This run uses the ASAP7 PDK with modified .lib files. The gates' delay, capacitance and power values were changed, so the results differ from those of the original ASAP7. The other PDK files (.lef, .gds, wire RC) are unchanged.

--- config.mk ---
export PLATFORM = asap7
export DESIGN_NAME = alu_ctrl
export DESIGN_NICKNAME = d
export VERILOG_FILES = /design/src/rtl/alu_pkg.sv /design/src/rtl/alu_regfile.sv /design/src/rtl/alu_ctrl.sv
export SDC_FILE = /design/constraint.sdc
export NUM_CORES = 1
export LEC_CHECK = 0
export ABC_CLOCK_PERIOD_IN_PS = 905
export BUFFER_PORTS_ARGS = -buffer_cell BUFx2_ASAP7_75t_R
export CORE_MARGIN = 0.5
export CORE_UTILIZATION = 55
export CORNER = WC
export CTS_CLUSTER_DIAMETER = 25
export DETAILED_ROUTE_END_ITERATION = 10
export PLACE_DENSITY = 0.78
export SETUP_SLACK_MARGIN = 30.0
export SLEW_MARGIN = 25
export SYNTH_ARGS = -nofsm -noshare
export SYNTH_HDL_FRONTEND = slang
export SYNTH_SLANG_ARGS = --single-unit
export WC_NLDM_LIB_FILES = /design/modified/asap7sc7p5t_AO_RVT_SS_nldm_211120.lib /design/modified/asap7sc7p5t_INVBUF_RVT_SS_nldm_220122.lib /design/modified/asap7sc7p5t_OA_RVT_SS_nldm_211120.lib /design/modified/asap7sc7p5t_SIMPLE_RVT_SS_nldm_211120.lib /design/modified/asap7sc7p5t_SEQ_RVT_SS_nldm_220123.lib
--- constraint.sdc ---
# times in ps, capacitances in fF
create_clock -name clk -period 905 [get_ports clk]
set_input_delay 45.25 -clock clk [delete_from_list [all_inputs] [get_ports clk]]
set_output_delay 45.25 -clock clk [all_outputs]
set_load 1 [all_outputs]
--- src/rtl/alu_pkg.sv ---
// Shared definitions for the ALU controller: opcode encodings and FSM state encoding.
// Used by alu_ctrl, alu_regfile and the testbench.
package alu_pkg;

    localparam logic [3:0] OP_MOV  = 4'b0000;
    localparam logic [3:0] OP_INC  = 4'b0001;
    localparam logic [3:0] OP_SUBB = 4'b0010;
    localparam logic [3:0] OP_SUB  = 4'b0011;
    localparam logic [3:0] OP_ADD  = 4'b0100;
    localparam logic [3:0] OP_ADDC = 4'b0101;
    localparam logic [3:0] OP_MOVB = 4'b0110;
    localparam logic [3:0] OP_DEC  = 4'b0111;
    localparam logic [3:0] OP_AND  = 4'b1000;
    localparam logic [3:0] OP_OR   = 4'b1001;
    localparam logic [3:0] OP_XOR  = 4'b1010;
    localparam logic [3:0] OP_NOT  = 4'b1011;

    typedef logic [1:0] state_t;

    localparam state_t ST_IDLE = 2'd0;
    localparam state_t ST_EXEC = 2'd1;
    localparam state_t ST_WB   = 2'd2;

endpackage

--- src/rtl/alu_regfile.sv ---
// Register file: 2**AWIDTH x DSIZE, one synchronous write port, three combinational
// read ports; cleared by the asynchronous reset.
module alu_regfile
    import alu_pkg::*;
#(
    parameter int DSIZE  = 16,
    parameter int AWIDTH = 3
) (
    input  logic              clk,
    input  logic              rst_n,
    input  logic              we,
    input  logic [AWIDTH-1:0] waddr,
    input  logic [DSIZE-1:0]  wdata,
    input  logic [AWIDTH-1:0] raddr_a,
    output logic [DSIZE-1:0]  rdata_a,
    input  logic [AWIDTH-1:0] raddr_b,
    output logic [DSIZE-1:0]  rdata_b,
    input  logic [AWIDTH-1:0] raddr_c,
    output logic [DSIZE-1:0]  rdata_c
);

    localparam int NREGS = 1 << AWIDTH;

    logic [DSIZE-1:0] mem [NREGS];

    always_ff @(posedge clk or negedge rst_n) begin
        if (!rst_n) begin
            for (int i = 0; i < NREGS; i++) begin
                mem[i] <= '0;
            end
        end else if (we) begin
            mem[waddr] <= wdata;
        end
    end

    // Reads return pre-edge contents, so a same-cycle write is not forwarded.
    assign rdata_a = mem[raddr_a];
    assign rdata_b = mem[raddr_b];
    assign rdata_c = mem[raddr_c];

endmodule

--- src/rtl/alu_ctrl.sv ---
// Three-state (IDLE/EXEC/WB) controller that sequences operands to an external ALU and
// writes results back. Optional macro ALU_CTRL_ZFLAG_EN adds a zero-flag output flag_z.
module alu_ctrl
    import alu_pkg::*;
#(
    parameter int OPSIZE = 4,
    parameter int DSIZE  = 16,
    parameter int AWIDTH = 3
) (
    input  logic              clk,
    input  logic              rst_n,
    input  logic              in_valid,
    output logic              in_ready,
    input  logic [OPSIZE-1:0] in_op,
    input  logic [AWIDTH-1:0] in_rd,
    input  logic [AWIDTH-1:0] in_ra,
    input  logic [AWIDTH-1:0] in_rb,
    input  logic              ext_wr,
    input  logic [AWIDTH-1:0] ext_addr,
    input  logic [DSIZE-1:0]  ext_wdata,
    output logic [DSIZE-1:0]  ext_rdata,
    output logic [OPSIZE-1:0] alu_op,
    output logic [DSIZE-1:0]  alu_a,
    output logic [DSIZE-1:0]  alu_b,
    input  logic [DSIZE-1:0]  alu_f,
    input  logic              alu_n,
    input  logic              alu_c,
    input  logic              alu_v,
    output logic              done,
    output logic              flag_n,
    output logic              flag_c,
    output logic              flag_v
`ifdef ALU_CTRL_ZFLAG_EN
    ,
    output logic              flag_z
`endif
);

    state_t state;
    state_t state_next;

    logic              accept;
    logic [AWIDTH-1:0] rd_q;
    logic [DSIZE-1:0]  res_q;
    logic              n_q;
    logic              c_q;
    logic              v_q;

    logic              rf_we;
    logic [AWIDTH-1:0] rf_waddr;
    logic [DSIZE-1:0]  rf_wdata;
    logic [DSIZE-1:0]  rd_a;
    logic [DSIZE-1:0]  rd_b;

    assign in_ready = (state == ST_IDLE);
    assign accept   = in_valid && in_ready;
    assign done     = (state == ST_WB);

    // Writeback and host writes never collide: host writes only land in IDLE.
    assign rf_we    = (state == ST_WB) || ((state == ST_IDLE) && ext_wr);
    assign rf_waddr = (state == ST_WB) ? rd_q  : ext_addr;
    assign rf_wdata = (state == ST_WB) ? res_q : ext_wdata;

    alu_regfile #(
        .DSIZE  (DSIZE),
        .AWIDTH (AWIDTH)
    ) u_regfile (
        .clk     (clk),
        .rst_n   (rst_n),
        .we      (rf_we),
        .waddr   (rf_waddr),
        .wdata   (rf_wdata),
        .raddr_a (in_ra),
        .rdata_a (rd_a),
        .raddr_b (in_rb),
        .rdata_b (rd_b),
        .raddr_c (ext_addr),
        .rdata_c (ext_rdata)
    );

    always_comb begin
        state_next = state;
        case (state)
            ST_IDLE: if (accept) state_next = ST_EXEC;
            ST_EXEC: state_next = ST_WB;
            ST_WB:   state_next = ST_IDLE;
            default: state_next = ST_IDLE;
        endcase
    end

    always_ff @(posedge clk or negedge rst_n) begin
        if (!rst_n) begin
            state <= ST_IDLE;
        end else begin
            state <= state_next;
        end
    end

    // ALU-facing registers load only on accept, so they hold their last values outside EXEC.
    always_ff @(posedge clk or negedge rst_n) begin
        if (!rst_n) begin
            alu_op <= '0;
            alu_a  <= '0;
            alu_b  <= '0;
            rd_q   <= '0;
        end else if (accept) begin
            alu_op <= in_op;
            alu_a  <= rd_a;
            alu_b  <= rd_b;
            rd_q   <= in_rd;
        end
    end

    always_ff @(posedge clk or negedge rst_n) begin
        if (!rst_n) begin
            res_q <= '0;
            n_q   <= 1'b0;
            c_q   <= 1'b0;
            v_q   <= 1'b0;
        end else if (state == ST_EXEC) begin
            res_q <= alu_f;
            n_q   <= alu_n;
            c_q   <= alu_c;
            v_q   <= alu_v;
        end
    end

    always_ff @(posedge clk or negedge rst_n) begin
        if (!rst_n) begin
            flag_n <= 1'b0;
            flag_c <= 1'b0;
            flag_v <= 1'b0;
        end else if (state == ST_WB) begin
            flag_n <= n_q;
            flag_c <= c_q;
            flag_v <= v_q;
        end
    end

`ifdef ALU_CTRL_ZFLAG_EN
    always_ff @(posedge clk or negedge rst_n) begin
        if (!rst_n) begin
            flag_z <= 1'b0;
        end else if (state == ST_WB) begin
            flag_z <= (res_q == '0);
        end
    end
`endif

endmodule
--- asap7_excerpts/config.mk ---
# Excerpt of asap7/config.mk
# A value set with ?= is a default, which the design's own settings replace.
export DONT_USE_CELLS          = *x1p*_ASAP7* *xp*_ASAP7*
export DONT_USE_CELLS          += SDF* ICG*
export IO_PLACER_H             ?= M4
export IO_PLACER_V             ?= M5
export PLACE_DENSITY ?= 0.60
export MIN_ROUTING_LAYER       ?= M2
export MIN_CLK_ROUTING_LAYER   ?= M4
export MAX_ROUTING_LAYER       ?= M7
--- asap7_excerpts/tech.lef ---
# Excerpt of asap7/lef/asap7_tech_1x_201209.lef
LAYER M2
  TYPE ROUTING ;
  DIRECTION HORIZONTAL ;
  WIDTH 0.018 ;
  PITCH 0.045 0.036 ;
END M2
LAYER M3
  TYPE ROUTING ;
  DIRECTION VERTICAL ;
  PITCH 0.036 ;
  WIDTH 0.018 ;
END M3
LAYER M4
  TYPE ROUTING ;
  DIRECTION HORIZONTAL ;
  PITCH 0.048 ;
  WIDTH 0.024 ;
END M4
LAYER M5
  TYPE ROUTING ;
  DIRECTION VERTICAL ;
  PITCH 0.048 ;
  WIDTH 0.024 ;
END M5
LAYER M6
  TYPE ROUTING ;
  DIRECTION HORIZONTAL ;
  PITCH 0.064 ;
  WIDTH 0.032 ;
END M6
LAYER M7
  TYPE ROUTING ;
  DIRECTION VERTICAL ;
  PITCH 0.064 ;
  WIDTH 0.032 ;
  TYPE ROUTING ;
  DIRECTION VERTICAL ;
END M7
# Excerpt of asap7/lef/asap7sc7p5t_28_R_1x_220121a.lef
SITE asap7sc7p5t
  CLASS CORE ;
  SIZE 0.054 BY 0.270 ;
END asap7sc7p5t
--- asap7_excerpts/setRC.tcl ---
# Excerpt of asap7/setRC.tcl
# Resistance in kohm and capacitance in fF, per um of wire. Final timing uses extracted values instead.
set_layer_rc -layer M2 -resistance 4.62311E-02 -capacitance 1.84542E-01
set_layer_rc -layer M3 -resistance 3.63251E-02 -capacitance 1.53955E-01
set_layer_rc -layer M4 -resistance 2.03083E-02 -capacitance 1.89434E-01
set_layer_rc -layer M5 -resistance 1.93005E-02 -capacitance 1.71593E-01
set_layer_rc -layer M6 -resistance 1.18619E-02 -capacitance 1.76146E-01
set_layer_rc -layer M7 -resistance 1.25311E-02 -capacitance 1.47030E-01
set_wire_rc -signal -resistance 3.23151E-02 -capacitance 1.73323E-01
set_wire_rc -clock -resistance 5.13971E-02 -capacitance 1.44549E-01
--- asap7_excerpts/modified/cells.lib ---
/* modified .lib: these are not the original PDK's values */
/* An excerpt, not the whole library; the values are the modified ones that the flow read. It holds,
   for a selection of cell families, the type with the most total area after synthesis of run 1. It
   also covers part of the worst setup path after synthesis of run 1. Some of that path's arcs have
   their delay table, with only the index points near the path's slews and loads. Where several
   tables fit an arc's edges, the slowest sets its delay; tables that set no delay on this path are
   left out. Further tables are examples, with their first few index points only. Units and nominal
   conditions, the same in each file, are given once. Other cells, attributes and tables are
   omitted. */
/* /design/modified/asap7sc7p5t_AO_RVT_SS_nldm_211120.lib (modified) */
library (asap7sc7p5t_AO_RVT_SS_nldm_211120) {
  delay_model : table_lookup;
  capacitive_load_unit (1,ff);
  leakage_power_unit : "1pW";
  time_unit : "1ps";
  voltage_unit : "1V";
  nom_voltage : 0.63;
  lu_table_template (delay_template_7x7_x1) {
    variable_1 : input_net_transition;
    variable_2 : total_output_net_capacitance;
  }
  cell (AO21x1_ASAP7_75t_R) {
    area : 0.08748;
    leakage_power () {
      value : 1212.63;
    }
    pin (Y) {
      direction : output;
      function : "(A1 * A2) + (B)";
      timing () {
        related_pin : "A1";
        timing_sense : positive_unate;
        timing_type : combinational;
        cell_fall (delay_template_7x7_x1) {
          index_1 ("20, 40, 80, 160");
          index_2 ("0.72, 1.44");
          values ( \
            "41.0808, 46.6649", \
            "48.3261, 53.9451", \
            "59.0549, 64.9281", \
            "73.3834, 79.6306" \
          );
        }
      }
    }
    pin (A1) {
      direction : input;
      capacitance : 0.45791;
    }
    pin (A2) {
      direction : input;
      capacitance : 0.470144;
    }
    pin (B) {
      direction : input;
      capacitance : 0.470935;
    }
  }
}
/* /design/modified/asap7sc7p5t_INVBUF_RVT_SS_nldm_220122.lib (modified) */
library (asap7sc7p5t_INVBUF_RVT_SS_nldm_211120) {
  lu_table_template (delay_template_7x7_x1) {
    variable_1 : input_net_transition;
    variable_2 : total_output_net_capacitance;
  }
  cell (BUFx2_ASAP7_75t_R) {
    area : 0.0729;
    leakage_power () {
      value : 716.642;
    }
    pin (Y) {
      direction : output;
      function : "A";
    }
    pin (A) {
      direction : input;
      capacitance : 0.51663;
    }
  }
  cell (BUFx4f_ASAP7_75t_R) {
    area : 0.11664;
    pin (Y) {
      direction : output;
      function : "A";
      timing () {
        related_pin : "A";
        timing_sense : positive_unate;
        timing_type : combinational;
        cell_fall (delay_template_7x7_x1) {
          index_1 ("10, 20, 40");
          index_2 ("5.76, 11.52");
          values ( \
            "30.4423, 37.7874", \
            "33.8501, 41.1947", \
            "40.4154, 47.7547" \
          );
        }
      }
    }
    pin (A) {
      direction : input;
      capacitance : 0.967584;
    }
  }
  cell (INVx1_ASAP7_75t_R) {
    area : 0.04374;
    leakage_power () {
      value : 374.794;
    }
    pin (Y) {
      direction : output;
      function : "!A";
    }
    pin (A) {
      direction : input;
      capacitance : 0.520889;
    }
  }
  cell (INVx3_ASAP7_75t_R) {
    area : 0.0729;
    pin (Y) {
      direction : output;
      function : "!A";
      timing () {
        related_pin : "A";
        timing_sense : negative_unate;
        timing_type : combinational;
        cell_fall (delay_template_7x7_x1) {
          index_1 ("20, 40, 80");
          index_2 ("2.88, 5.76");
          values ( \
            "18.703, 25.1085", \
            "25.3727, 34.0928", \
            "34.1786, 46.8178" \
          );
        }
      }
    }
    pin (A) {
      direction : input;
      capacitance : 1.47795;
    }
  }
}
/* /design/modified/asap7sc7p5t_OA_RVT_SS_nldm_211120.lib (modified) */
library (asap7sc7p5t_OA_RVT_SS_nldm_211120) {
  lu_table_template (delay_template_7x7_x1) {
    variable_1 : input_net_transition;
    variable_2 : total_output_net_capacitance;
  }
  power_lut_template (power_template_7x7_x1) {
    variable_1 : input_transition_time;
    variable_2 : total_output_net_capacitance;
  }
  cell (OA211x2_ASAP7_75t_R) {
    area : 0.11664;
    leakage_power () {
      value : 942.782;
    }
    pin (Y) {
      direction : output;
      function : "(A1 * B * C) + (A2 * B * C)";
      internal_power () {
        related_pin : "C";
        when : "(!A1 * A2 * B)";
        rise_power (power_template_7x7_x1) {
          index_1 ("5, 10, 20");
          index_2 ("1.44, 2.88");
          values ( \
            "0.125457, 0.128745", \
            "0.124868, 0.128165", \
            "0.123829, 0.127388" \
          );
        }
      }
    }
    pin (A1) {
      direction : input;
      capacitance : 0.461568;
    }
    pin (A2) {
      direction : input;
      capacitance : 0.491031;
    }
    pin (B) {
      direction : input;
      capacitance : 0.372241;
    }
    pin (C) {
      direction : input;
      capacitance : 0.382659;
    }
  }
  cell (OA21x2_ASAP7_75t_R) {
    area : 0.10206;
    pin (Y) {
      direction : output;
      function : "(A1 * B) + (A2 * B)";
      timing () {
        related_pin : "B";
        timing_sense : positive_unate;
        timing_type : combinational;
        when : "(A1 * !A2)";
        cell_rise (delay_template_7x7_x1) {
          index_1 ("40, 80, 160");
          index_2 ("1.44, 2.88, 5.76");
          values ( \
            "55.8606, 63.9093, 77.9929", \
            "67.3338, 75.6171, 89.9604", \
            "84.0401, 92.7019, 107.296" \
          );
        }
      }
    }
    pin (A1) {
      direction : input;
      capacitance : 0.523265;
    }
    pin (A2) {
      direction : input;
      capacitance : 0.553782;
    }
    pin (B) {
      direction : input;
      capacitance : 0.54224;
    }
  }
}
/* /design/modified/asap7sc7p5t_SIMPLE_RVT_SS_nldm_211120.lib (modified) */
library (asap7sc7p5t_SIMPLE_RVT_SS_nldm_211120) {
  lu_table_template (delay_template_7x7_x1) {
    variable_1 : input_net_transition;
    variable_2 : total_output_net_capacitance;
  }
  power_lut_template (power_template_7x7_x1) {
    variable_1 : input_transition_time;
    variable_2 : total_output_net_capacitance;
  }
  cell (AND2x4_ASAP7_75t_R) {
    area : 0.1458;
    leakage_power () {
      value : 1671.26;
    }
    pin (Y) {
      direction : output;
      function : "(A * B)";
      timing () {
        related_pin : "A";
        timing_sense : positive_unate;
        timing_type : combinational;
        cell_rise (delay_template_7x7_x1) {
          index_1 ("5, 10");
          index_2 ("2.88, 5.76");
          values ( \
            "46.5662, 56.1388", \
            "48.9726, 58.5196" \
          );
        }
      }
    }
    pin (A) {
      direction : input;
      capacitance : 0.848004;
    }
    pin (B) {
      direction : input;
      capacitance : 0.814237;
    }
  }
  cell (NAND2x1_ASAP7_75t_R) {
    area : 0.08748;
    leakage_power () {
      value : 815.92;
    }
    pin (Y) {
      direction : output;
      function : "(!A) + (!B)";
      timing () {
        related_pin : "B";
        timing_sense : negative_unate;
        timing_type : combinational;
        cell_rise (delay_template_7x7_x1) {
          index_1 ("10, 20, 40");
          index_2 ("0.72, 1.44, 2.88");
          values ( \
            "13.8215, 18.7242, 28.0793", \
            "17.3725, 22.0965, 31.5482", \
            "22.8744, 29.0938, 38.8303" \
          );
        }
      }
      internal_power () {
        related_pin : "B";
        rise_power (power_template_7x7_x1) {
          index_1 ("5, 10, 20");
          index_2 ("0.72, 1.44, 2.88");
          values ( \
            "0.123867, 0.127742, 0.13056", \
            "0.11878, 0.123631, 0.126991", \
            "0.11483, 0.117446, 0.122345" \
          );
        }
      }
    }
    pin (A) {
      direction : input;
      capacitance : 1.08213;
    }
    pin (B) {
      direction : input;
      capacitance : 1.0816;
    }
  }
  cell (NOR2x1_ASAP7_75t_R) {
    area : 0.08748;
    leakage_power () {
      value : 486.911;
    }
    pin (Y) {
      direction : output;
      function : "(!A * !B)";
      timing () {
        related_pin : "A";
        timing_sense : negative_unate;
        timing_type : combinational;
        cell_rise (delay_template_7x7_x1) {
          index_1 ("5, 10");
          index_2 ("0.72, 1.44");
          values ( \
            "23.5665, 31.4252", \
            "26.3248, 34.2418" \
          );
        }
      }
    }
    pin (A) {
      direction : input;
      capacitance : 0.761566;
    }
    pin (B) {
      direction : input;
      capacitance : 0.77408;
    }
  }
  cell (OR4x1_ASAP7_75t_R) {
    area : 0.10206;
    pin (Y) {
      direction : output;
      function : "(A) + (B) + (C) + (D)";
      timing () {
        related_pin : "B";
        timing_sense : positive_unate;
        timing_type : combinational;
        cell_fall (delay_template_7x7_x1) {
          index_1 ("20, 40, 80");
          index_2 ("0.72, 1.44");
          values ( \
            "82.1193, 91.3526", \
            "87.9596, 97.1753", \
            "99.3604, 108.794" \
          );
        }
      }
    }
    pin (A) {
      direction : input;
      capacitance : 0.531828;
    }
    pin (B) {
      direction : input;
      capacitance : 0.489485;
    }
    pin (C) {
      direction : input;
      capacitance : 0.485619;
    }
    pin (D) {
      direction : input;
      capacitance : 0.503948;
    }
  }
  cell (OR5x1_ASAP7_75t_R) {
    area : 0.11664;
    leakage_power () {
      value : 645.99;
    }
    pin (Y) {
      direction : output;
      function : "(A) + (B) + (C) + (D) + (E)";
    }
    pin (A) {
      direction : input;
      capacitance : 0.463736;
    }
    pin (B) {
      direction : input;
      capacitance : 0.417349;
    }
    pin (C) {
      direction : input;
      capacitance : 0.415866;
    }
    pin (D) {
      direction : input;
      capacitance : 0.417095;
    }
    pin (E) {
      direction : input;
      capacitance : 0.452803;
    }
  }
  cell (TIEHIx1_ASAP7_75t_R) {
    area : 0.04374;
    leakage_power () {
      value : 0.462693;
    }
    pin (H) {
      direction : output;
      function : "1";
    }
  }
}
/* /design/modified/asap7sc7p5t_SEQ_RVT_SS_nldm_220123.lib (modified) */
library (asap7sc7p5t_SEQ_RVT_SS_nldm_220123) {
  lu_table_template (delay_template_7x7) {
    variable_1 : input_net_transition;
    variable_2 : total_output_net_capacitance;
  }
  power_lut_template (passive_power_template_7x1) {
    variable_1 : input_transition_time;
  }
  cell (DFFASRHQNx1_ASAP7_75t_R) {
    area : 0.37908;
    leakage_power () {
      value : 1561.71;
    }
    pin (QN) {
      direction : output;
      function : "IQN";
      timing () {
        related_pin : "CLK";
        timing_sense : non_unate;
        timing_type : rising_edge;
        cell_rise (delay_template_7x7) {
          index_1 ("5, 10");
          index_2 ("0.72, 1.44");
          values ( \
            "122.92, 136.173", \
            "125.923, 139.2" \
          );
        }
      }
    }
    pin (CLK) {
      direction : input;
      capacitance : 0.468701;
      internal_power () {
        when : "(!D * !RESETN * !SETN * !QN)";
        rise_power (passive_power_template_7x1) {
          index_1 ("5, 10");
          values ( \
            "0.290807, 0.288654" \
          );
        }
      }
    }
    pin (D) {
      direction : input;
      capacitance : 0.570036;
    }
    pin (RESETN) {
      direction : input;
      capacitance : 0.760347;
    }
    pin (SETN) {
      direction : input;
      capacitance : 1.10852;
    }
    ff (IQN,IQNN) {
      clear : "!SETN";
      clocked_on : "CLK";
      next_state : "!D";
      preset : "!RESETN";
    }
  }
}
# results with the modified .lib
== Use of the excerpt's cells after synthesis of run 1 ==
Instances and area
  DFFASRHQNx1: count 191, area of all instances 72.404 µm²
  NAND2x1: count 310, area of all instances 27.119 µm²
  OA211x2: count 176, area of all instances 20.529 µm²
  OA21x2: count 179, area of all instances 18.269 µm²
  BUFx2: count 82, area of all instances 5.978 µm²
  AO21x1: count 64, area of all instances 5.599 µm²
  INVx1: count 124, area of all instances 5.424 µm²
  OR5x1: count 32, area of all instances 3.732 µm²
  NOR2x1: count 37, area of all instances 3.237 µm²
  AND2x4: count 5, area of all instances 0.729 µm²
  BUFx4f: count 4, area of all instances 0.467 µm²
  OR4x1: count 4, area of all instances 0.408 µm²
  INVx3: count 1, area of all instances 0.073 µm²
  TIEHIx1: count 1, area of all instances 0.044 µm²
  types not in the excerpt (12): count 108, area of all instances 11.110 µm²
  total: count 1318, area of all instances 175.120 µm²

== Worst setup path after synthesis of run 1, arc by arc ==
OpenSTA, ideal clock, no wires.
Start of the path
  kind: reg-to-reg
  launch clock arrival: 0.0 ps
Arcs
  DFFASRHQNx1: timing arc CLK->QN, edges rise->rise, input transition 0.0 ps, fanout 1, load 1.14 fF, cell delay 127.7 ps
  BUFx6f: timing arc A->Y, edges rise->rise, input transition 59.9 ps, fanout 8, load 6.91 fF, cell delay 39.9 ps
  INVx3: timing arc A->Y, edges rise->fall, input transition 22.5 ps, fanout 9, load 5.16 fF, cell delay 24.9 ps
  OR4x1: timing arc B->Y, edges fall->fall, input transition 28.3 ps, fanout 2, load 1.20 fF, cell delay 90.7 ps
  AO21x1: timing arc A1->Y, edges fall->fall, input transition 40.2 ps, fanout 1, load 0.52 fF, cell delay 46.8 ps
  BUFx2: timing arc A->Y, edges fall->fall, input transition 16.9 ps, fanout 5, load 4.25 fF, cell delay 37.8 ps
  BUFx4f: timing arc A->Y, edges fall->fall, input transition 26.6 ps, fanout 10, load 10.82 fF, cell delay 42.5 ps
  NAND2x1: timing arc B->Y, edges fall->rise, input transition 31.9 ps, fanout 1, load 0.54 fF, cell delay 19.3 ps
  OA21x2: timing arc B->Y, edges rise->rise, input transition 41.0 ps, fanout 1, load 0.57 fF, cell delay 51.3 ps
At the end point
  arrival: 480.8 ps
  data required time: 845.6 ps
  path slack: 364.8 ps

# results with the modified .lib
==> impl_metrics.yaml, run 1 <==
setup_path:
  crit_type: "reg2reg"
  crit_family: "compound AO/OA/AOI/OAI gates"
  crit_fanout: 23
  critPathMaxStageDelay_ps: 219
  arrival_ps: 810
  reg2reg_slack_ps: 165
  worstRegToRegCells: 5
  reg2reg_to: "u_regfile.mem[42]$_DFFE_PN0P_"
  slowest_stage: "DFFASRHQNx1"
  path_cells: "NOR2x1, OAI21x1, AO21x2, BUFx2, OA21x2"
  crit_buf_inv: 1
  cp.required_ps: 974
  reg2reg_from: "state[1]$_DFFE_PN0P_"
  cp-start-kind: "register"
  cp-end-kind: "register"
pwr:
  p_leak_nw: 851
  intPower_mw: 0.749
  p_per_area_nw_per_um2: 5530
  swShare: 0.326
  seqPwrFrac: 0.511
  vdd_drop_max_mv: 1.68
  power_frac_clock: 0.148
  combPwrFrac: 0.342
  p_switching_mw: 0.362
timing:
  fin_hold_ws_ps: 5.87
  rsz0062_at_grt: "no"
  setup_tns_ps: 0
  setup_viol: 0
  fin_ws_ps: 165
  slew_violations: 0
  clock.fmax_mhz: 1350
  fin_crit_sh: 0.818
  worst_pin_slew_ps: 227
  hold_viol: 0
  finalClockSkew_ps: 9.86
  relSlewSlack: 0.292
  post-route-min-period_ps: 740
placement:
  placedCellCount: 1653
  portBuffers: 111
  place_congestion: 0.580
  hpwlAfterDp_um: 2670
  place_area_sq_um: 188
  pre_cts_ws_ps: 180
die:
  die_w_um: 18.8
  die_h_um: 18.8
  start_util: 0.562
  core_area_sq_um: 312
  dieArea_sq_um: 355
  ios: 112
  rows: 65
synth:
  syn_area_sq_um: 175
  seq_area_frac_synth: 0.413
  synthTopCellsByArea: "DFFASRHQNx1, NAND2x1, OA211x2, OA21x2, BUFx2"
  yosysTopAreaCell: "DFFASRHQNx1"
  synthArstFlopShare: 1.00
  yosys_most_used_dff: "DFFASRHQNx1"
  ys_types: 26
  synth_seq_cells: 191
  yosysTopAreaCellShare: 0.413
  avgSynthCellArea_sq_um: 0.133
  synthCells: 1318
  ys_warn_count: 1
cells_and_area:
  instances_no_fill: 1758
  antennaDiodeCount: 0
  fill_cells: 1603
  area_growth_pct: 14.8
  nNetsFinal: 1672
  multi_input_comb_area_sq_um: 87.5
  seqCellArea_sq_um: 72.4
  drive_gt1_frac: 0.396
  fin_area_sq_um: 201
worst_hold_path:
  hold_class: "in2async"
clock_tree:
  cts-root-buf: "BUFx4"
  cts_buffers: 17
  clkTransAtPathRegs_ps: 29
  cts_tree: "built"
  cts_sinks: 191
  clockBufferDepth: 2
  insertion_delay_ps: 122
  h-tree-depth: 4
routing:
  drt_iter0_drc: 358
  drc: 0
  drt-total-wl_um: 4080
  ant_nets: 0
  drtPass1Iterations: 4
  avgViaCountPerCell: 7.62
  dr_total_vias: 13400
  avgRoutedWirePerCell_um: 2.32
run:
  cap_violations: 0
global_route:
  overflow: 0
  grt_pass1_wl_um: 6270
  grtUsageTotal: 0.139
  grt_max_degree: 82
  grt_pass1_vias: 11700
outcome:
  status: "completed"
==> what timing repair did <==
| action | CTS | global route |
|---|---|---|
| hold buffers | 71 | 0 |
| setup buffers | 0 | 0 |
| endpoints found under the setup margin | 0 | 0 |
| hold endpoints to repair | 105 | 0 |
==> metrics by stage <==
stage | power (mW) | utilization
floorplan | 0.858 | -
detailed placement | 0.934 | 0.604
CTS | 1.11 | 0.641
finish | 1.11 | 0.645
global route | 1.14 | 0.645
global placement | 0.927 | 0.603
==> kinds of logic after synthesis <==
| kind of cell | share of synthesized area |
|---|---|
| AOI/OAI and AO/OA | 0.274 |
| and+or+nand+nor | 0.225 |
| buffers and inverters | 0.0872 |
| DFF | 0.413 |
| other | 0.000250 |
==> cell usage after synthesis (all sizes together) (6+ instances only) <==
cell type  instances
AND2              13
AO21              64
AO211              6
BUF              119
DFFASRHQN        191
INV              130
NAND2            310
NOR2              41
OA21             179
OA211            176
OAI21             17
OR2               17
OR3               16
OR5               32
==> sequential cells by signal, summed over array words and instances (netlist names), 2 cells and up <==
register and count:
u_regfile.mem 128, alu_a 16, alu_b 16, res_q 16
alu_op 4, rd_q 3, state 2
==> cell type report <==
class | instances | share of cell area
clock buffers | 17 | 0.0167
clock inverters | 13 | 0.0145
inverters | 130 | 0.0291
multi-input cells | 877 | 0.435
flip-flops and latches | 191 | 0.360
well taps | 130 | 0.0188
tie cells | 191 | 0.0415
repair buffers | 209 | 0.0844
==> power by group through the flow <==
stage / Clock [mW] / Sequential, mW / Combinational, mW
after detailed placement: 0 / 0.571 / 0.363
after global routing: 0.171 / 0.573 / 0.400
after CTS: 0.164 / 0.566 / 0.376
after floorplan: 0 / 0.555 / 0.303
after global placement: 0 / 0.570 / 0.356
final: 0.164 / 0.568 / 0.380
==> per-layer routing <==
metal  wire, um  vias to the layer above  global-route usage  share of wire
M3         1900                     1048               0.261           0.47
M2         1460                     7408               0.358           0.36
M1            -                     4867                   -              -
M5           53                        0              0.0187          0.013
M4          661                       71              0.0480           0.16
M6            0                        0                   0              0
M7            0                        -                   0              0
==> worst register-to-register path, stage delays in order, from the launching register on <==
cell and delay (ps):
DFFASRHQNx1 219, NOR2x1 93, OAI21x1 69, AO21x2 142, BUFx2 96, OA21x2 71
==> worst max-delay path by stage <==
stage                              start                              to  depth (start not counted)
floorplan           state[0]$_DFFE_PN0P_  u_regfile.mem[110]$_DFFE_PN0P_                          8
global placement    state[1]$_DFFE_PN0P_   u_regfile.mem[95]$_DFFE_PN0P_                          4
detailed placement  state[1]$_DFFE_PN0P_   u_regfile.mem[42]$_DFFE_PN0P_                          5
CTS                 state[1]$_DFFE_PN0P_                            done                          5
global route        state[1]$_DFFE_PN0P_                            done                          5
finish              state[1]$_DFFE_PN0P_   u_regfile.mem[42]$_DFFE_PN0P_                          5
==> placed cells by master (no fill, tap or decap) <==
master        synthesis  layout
NOR2x1               37      37
OAI21x1              17      17
INVx5                 0       2
OA211x2             176     176
INVx2                 4       4
AND3x1                1       1
BUFx5                 0       4
BUFx2                82     187
CKINVDCx10            0       1
AO211x2               6       6
AO21x1               64      60
INVx1               124     123
CKINVDCx5p33          0       3
BUFx8                 0       2
DFFASRHQNx1         191     191
AND2x4                5       5
AO21x2                0       4
NAND2x1             310     310
TIEHIx1               1     191
INVx4                 1       2
OR5x1                32      32
OR2x2                17      17
AND2x2                8       8
INVx6                 0       1
OR3x1                16      16
CKINVDCx6p67          0       3
NOR2x2                4       4
INVx3                 1       4
BUFx16f               0       4
OR4x1                 4       4
BUFx10                0      16
AOI22x1               1       1
OA21x2              179     179
BUFx3                31       8
BUFx4                 0       2
BUFx6f                2       3
Note: power is estimated with default switching activity, not from simulation.
==> inputs of run 2 (changes only) <==
--- a/config.mk
+++ b/config.mk
@@ -5,14 +5,15 @@
 export SDC_FILE = /design/constraint.sdc
 export NUM_CORES = 1
 export LEC_CHECK = 0
-export ABC_CLOCK_PERIOD_IN_PS = 905
+export ABC_AREA = 1
+export ABC_CLOCK_PERIOD_IN_PS = 610
 export BUFFER_PORTS_ARGS = -buffer_cell BUFx2_ASAP7_75t_R
 export CORE_MARGIN = 0.5
 export CORE_UTILIZATION = 55
 export CORNER = WC
 export CTS_CLUSTER_DIAMETER = 25
 export DETAILED_ROUTE_END_ITERATION = 10
-export PLACE_DENSITY = 0.78
+export PLACE_DENSITY = 0.8
 export SETUP_SLACK_MARGIN = 30.0
 export SLEW_MARGIN = 25
 export SYNTH_ARGS = -nofsm -noshare
==> constraint.sdc (replaced) <==
# times in ps, capacitances in fF
create_clock -name clk -period 610 [get_ports clk]
set_input_delay 30.5 -clock clk [delete_from_list [all_inputs] [get_ports clk]]
set_output_delay 30.5 -clock clk [all_outputs]
set_load 1 [all_outputs]
# results with the modified .lib
==> run 2 against run 1 <==
  * Register-to-register slack worse by 120 ps
  * Highest routed layer unchanged
  * Core utilization down 1.6 points
  * The flow now finishes with violations (hold timing)
  * Global-route usage grew 0.96 points
  * Largest cell class unchanged
  * Flip-flop and latch count unchanged
  * Largest power group unchanged
  * Wire length up 36%
  * Clock-buffer cell count is 3 higher
  * Maximum frequency is 31% higher
  * Hold slack worse by 23 ps
  * Combinational power increased by 92%
==> impl_metrics.yaml, run 2 <==
run:
  cap_violations: 0
synth:
  synth_seq_cells: 191
  ys_top_cells_by_count: "NAND2x1, AOI21x1, INVx1"
  ys_types: 21
  yosys_most_used_dff: "DFFASRHQNx1"
  avgSynthCellArea_sq_um: 0.128
  synthTopCellsByArea: "DFFASRHQNx1, NAND2x1, AOI21x1, NAND3x1, OAI21x1"
  yosysTopAreaCellShare: 0.320
  yosysMostFrequentCell: "NAND2x1"
  ys_warn_count: 1
  synthArstFlopShare: 1.00
  seq_area_frac_synth: 0.320
  syn_area_sq_um: 226
  synthCells: 1763
  yosysTopAreaCell: "DFFASRHQNx1"
routing:
  drc: 0
  ant_nets: 0
  avgViaCountPerCell: 7.34
  dr_total_vias: 17100
  drtPass1Iterations: 4
  avgRoutedWirePerCell_um: 2.37
  drt_iter0_drc: 306
  drt-total-wl_um: 5520
timing:
  post-route-min-period_ps: 567
  relSlewSlack: 0.162
  finalClockSkew_ps: 11.0
  hold_viol: 9
  slew_violations: 0
  clock.fmax_mhz: 1760
  fin_crit_sh: 0.930
  setup_viol: 0
  worst_pin_slew_ps: 268
  fin_hold_ws_ps: -17.0
  rsz0062_at_grt: "no"
clock_tree:
  cts-root-buf: "BUFx4"
  cts_sinks: 191
  clockBufferDepth: 2
  h-tree-depth: 4
  cts_buffers: 17
  insertion_delay_ps: 125
  clkTransAtPathRegs_ps: 27
  cts_tree: "built"
pwr:
  p_per_area_nw_per_um2: 6840
  power_mw: 1.77
  p_leak_nw: 1150
  vdd_drop_max_mv: 2.52
setup_path:
  slowest_stage: "DFFASRHQNx1"
  worstRegToRegCells: 9
  crit_fanout: 24
  arrival_ps: 637
  cp-end-kind: "register"
  path_cells: "BUFx3, INVx6, BUFx2, NAND3x1, NAND2x1, NAND2x1, BUFx5, OAI21x1, NAND2x1"
  cp.required_ps: 680
  reg2reg_from: "state[1]$_DFFE_PN0P_"
  crit_type: "reg2reg"
  cp_common_cell: "NAND2x1"
  reg2reg_slack_ps: 43
  critPathMaxStageDelay_ps: 135
  reg2reg_to: "u_regfile.mem[48]$_DFFE_PN0P_"
  cp-start-kind: "register"
die:
  rows: 75
  start_util: 0.552
  die_w_um: 21.3
  die_h_um: 21.3
  ios: 112
  core_area_sq_um: 410
  dieArea_sq_um: 453
cells_and_area:
  mostFrequentLayoutCell: "NAND2x1"
  nNetsFinal: 2225
  drive_gt1_frac: 0.208
  most-common-layout-cells: "NAND2x1, BUFx2, AOI21x1"
  seqCellArea_sq_um: 72.4
  fin_area_sq_um: 258
  regMostFlops: "u_regfile.mem"
  multi_input_comb_area_sq_um: 127
  largest_reg_flops: 128
  area_growth_pct: 14.0
  antennaDiodeCount: 0
  fill_cells: 2088
  final_core_util: 0.629
outcome:
  violations: "hold timing"
  status: "finished with violations"
global_route:
  grt_max_degree: 69
  grt_pass1_wl_um: 8520
  grt_pass1_vias: 16000
  grtUsageTotal: 0.149
  overflow: 0
placement:
  place_congestion: 0.587
  place_area_sq_um: 242
  portBuffers: 111
  hpwlAfterDp_um: 3710
worst_hold_path:
  hold_class: "in2async"
-- run 2: changes by cell type after synthesis, moves of 21 or more --
cell / delta
OA21x2: -144
OAI21x1: +159
INVx1: +114
AOI21x1: +259
AO21x1: +58
OA211x2: -176
NOR2x1: +21
OR5x1: -32
NAND3x1: +134
NAND2x1: +36
-- run 2: how the worst max path moves through the flow --
stage                                             start                             end  slack, ps  cells after the start
after global routing               state[1]$_DFFE_PN0P_  u_regfile.mem[110]$_DFFE_PN0P_         30                      9
after detailed placement           state[1]$_DFFE_PN0P_   u_regfile.mem[95]$_DFFE_PN0P_         -4                     10
final                              state[1]$_DFFE_PN0P_   u_regfile.mem[48]$_DFFE_PN0P_         43                      9
after CTS                 u_regfile.mem[73]$_DFFE_PN0P_                    ext_rdata[9]         32                      5
after global placement             state[1]$_DFFE_PN0P_   u_regfile.mem[59]$_DFFE_PN0P_          9                      7
after floorplan                    state[1]$_DFFE_PN0P_   u_regfile.mem[79]$_DFFE_PN0P_          7                      8
-- run 2: cell families (layout without fill, tap and decap cells) --
group | Yosys count | in the layout | synth area share
AO/OA/AOI/OAI | 612 | 612 | 0.300
other | 1 | 191 | 0.000193
flip-flops | 191 | 191 | 0.320
buffers and inverters | 408 | 638 | 0.120
AND/OR/NAND/NOR | 551 | 551 | 0.261
-- run 2: worst max-delay path, delay by kind of cell, from the launching register on --
family	cells	cell delay, ps
buf+inv	4	171
simple gates	4	148
flops	1	135
compound gates	1	45
-- run 2: final cells by class --
type                       count  share of cell area
tie                          191              0.0324
multi-input combinational   1163               0.492
clock buffer                  20              0.0142
inverter                     251              0.0446
timing repair buffer         355               0.113
clock inverter                12             0.00627
tap                          150              0.0170
sequential                   191               0.281
-- run 2: through the flow --
step | cells | TNS [ps] | hold slack [ps] | worst slack (ps)
floorplan | 1953 | 0 | -15.5 | 7.05
global placement | 2147 | 0 | 31.3 | 8.58
detailed placement | 2158 | -5.59 | 33.0 | -3.65
CTS | 2310 | 0 | 2.33 | 31.6
global route | 2333 | 0 | -12.9 | 30.3
finish | 2333 | 0 | -17.0 | 43.0
-- run 2: routing by layer --
layer,wire (um),vias up,share of wire,track usage
M7,0,-,0,0
M6,0,0,0,0
M5,102,0,0.018,0.0264
M4,792,109,0.14,0.0403
M3,2850,1334,0.52,0.314
M2,1780,9391,0.32,0.346
M1,-,6280,-,-
-- run 2: repair_timing --
item,CTS,global route
setup buffers,7,23
pin swaps,1,3
hold buffers,113,0
endpoints found under the setup margin,162,131
hold endpoints to repair,159,0
-- run 2: report_power, final --
group	switching (mW)	internal [mW]	total, mW
Sequential	0.166	0.626	0.792
Clock	0.119	0.126	0.245
Combinational	0.431	0.296	0.728
Total	0.716	1.05	1.77
==> inputs of run 3 (changes only) <==
--- a/config.mk
+++ b/config.mk
@@ -8,11 +8,11 @@
 export ABC_AREA = 1
 export ABC_CLOCK_PERIOD_IN_PS = 610
 export BUFFER_PORTS_ARGS = -buffer_cell BUFx2_ASAP7_75t_R
-export CORE_MARGIN = 0.5
 export CORE_UTILIZATION = 55
 export CORNER = WC
 export CTS_CLUSTER_DIAMETER = 25
 export DETAILED_ROUTE_END_ITERATION = 10
+export HOLD_SLACK_MARGIN = 15.0
 export PLACE_DENSITY = 0.8
 export SETUP_SLACK_MARGIN = 30.0
 export SLEW_MARGIN = 25
# results with the modified .lib
==> run 3 against run 2 <==
  * The flow now finishes without violations
  * Flip-flop and latch count did not move
  * Via count rose by 0.33%
  * Register-to-register slack barely moved
  * Clock skew fell by 1.1 ps
==> impl_metrics.yaml, run 3 (synthesized netlist as in run 2, its figures left out) <==
timing:
  fin_ws_ps: 42.3
  post-route-min-period_ps: 568
  setup_tns_ps: 0
  fin_crit_sh: 0.931
  worst_pin_slew_ps: 228
  rsz0062_at_grt: "yes"
  relSlewSlack: 0.287
  hold_viol: 0
  finalClockSkew_ps: 9.91
  setup_viol: 0
  clock.fmax_mhz: 1760
  slew_violations: 0
die:
  core_area_sq_um: 405
  dieArea_sq_um: 497
  start_util: 0.560
  ios: 112
  rows: 74
  die_h_um: 22.3
  die_w_um: 22.3
clock_tree:
  insertion_delay_ps: 124
  clockBufferDepth: 2
  clkTransAtPathRegs_ps: 28
  h-tree-depth: 4
  cts_tree: "built"
  cts_sinks: 191
  cts_buffers: 17
  cts-root-buf: "BUFx4"
cells_and_area:
  mostFrequentLayoutCell: "NAND2x1"
  largest_reg_flops: 128
  fill_cells: 2011
  antennaDiodeCount: 0
  area_growth_pct: 15.1
  regMostFlops: "u_regfile.mem"
  most-common-layout-cells: "NAND2x1, BUFx2, AOI21x1"
  drive_gt1_frac: 0.213
  seqCellArea_sq_um: 72.4
  multi_input_comb_area_sq_um: 127
  nNetsFinal: 2236
setup_path:
  arrival_ps: 639
  cp.required_ps: 681
  cp-end-kind: "register"
  cp-start-kind: "register"
  crit_type: "reg2reg"
  slowest_stage: "DFFASRHQNx1"
  reg2reg_slack_ps: 42
  crit_fanout: 32
  cp_common_cell: "NAND2x1"
  path_cells: "BUFx3, INVx6, NAND2x2, BUFx3, NAND2x1, NAND2x1, NAND2x1, BUFx10, OAI21x1, NAND2x1"
  critPathMaxStageDelay_ps: 146
routing:
  drc: 0
  drt-total-wl_um: 5590
  drtPass1Iterations: 4
  avgRoutedWirePerCell_um: 2.38
  m4_length_um: 798
  drt_iter0_drc: 325
  m2Wirelength_um: 1800
  dr_total_vias: 17200
  avgViaCountPerCell: 7.33
  wl_m3_um: 2890
  ant_nets: 0
global_route:
  grt_max_degree: 83
  grtUsageTotal: 0.135
  overflow: 0
  grt_pass1_vias: 15600
  grt_pass1_wl_um: 8560
run:
  cap_violations: 0
worst_hold_path:
  hold_class: "in2reg"
placement:
  portBuffers: 111
  hpwlAfterDp_um: 3810
  place_congestion: 0.578
  pre_cts_ws_ps: -9.29
outcome:
  status: "completed"
pwr:
  p_per_area_nw_per_um2: 6760
  vdd_drop_max_mv: 2.76
  p_leak_nw: 1170
run 3: layout make-up:
class,instances,area share
clock inverter,13,0.00643
tap,148,0.0166
multi-input combinational,1163,0.487
clock buffer,19,0.0137
tie,191,0.0321
timing repair buffer,366,0.122
sequential,191,0.278
inverter,251,0.0440
run 3: final timing paths:
path	endpoint	start	cells after the start
setup reg to reg	u_regfile.mem[39]$_DFFE_PN0P_	state[1]$_DFFE_PN0P_	10
min in group asynchronous	u_regfile.mem[60]$_DFFE_PN0P_	rst_n	8
setup / recovery	u_regfile.mem[39]$_DFFE_PN0P_	state[1]$_DFFE_PN0P_	10
hold reg to reg	u_regfile.mem[74]$_DFFE_PN0P_	u_regfile.mem[74]$_DFFE_PN0P_	3
max in group asynchronous	alu_op[0]$_DFFE_PN0P_	rst_n	10
hold / removal	u_regfile.mem[92]$_DFFE_PN0P_	ext_wdata[12]	6
run 3: metrics by stage:
step	instance area [sq um]	power (mW)	hold WS [ps]	cells	utilization
after global routing	261	1.82	15.2	2342	0.644
final	261	1.76	19.0	2342	0.644
after CTS	257	1.74	15.5	2317	0.635
after floorplan	235	1.35	-15.5	1953	-
after global placement	241	1.46	28.7	2143	0.595
after detailed placement	242	1.48	27.2	2153	0.597
run 3: report_power, final:
part | total, mW | switching (mW) | leakage [nW] | internal, mW
Sequential | 0.792 | 0.167 | 170 | 0.625
Clock | 0.241 | 0.118 | 38.6 | 0.123
Combinational | 0.729 | 0.431 | 961 | 0.297
Total | 1.76 | 0.715 | 1170 | 1.05
run 3: worst max-delay path, delay by kind of cell, from the launching register on:
| kind | cells | cell delay [ps] |
|---|---|---|
| flops | 1 | 146 |
| compound gates | 1 | 39 |
| buf+inv | 4 | 160 |
| simple gates | 5 | 155 |
run 3: repair_timing:
item,in CTS,in global routing
setup buffers,3,17
setup endpoints to repair,64,75
pin swaps,1,2
hold buffers,129,2
endpoints found under the hold margin,249,11
run 3: per-layer routing:
metal  vias to the layer above  GRT usage  part of all wire
M7                           -          0                 0
M6                           0          0            0.0016
M5                           6     0.0230             0.016
M4                         112     0.0383              0.14
M3                        1336      0.286              0.52
M2                        9414      0.310              0.32
M1                        6302          -                 -
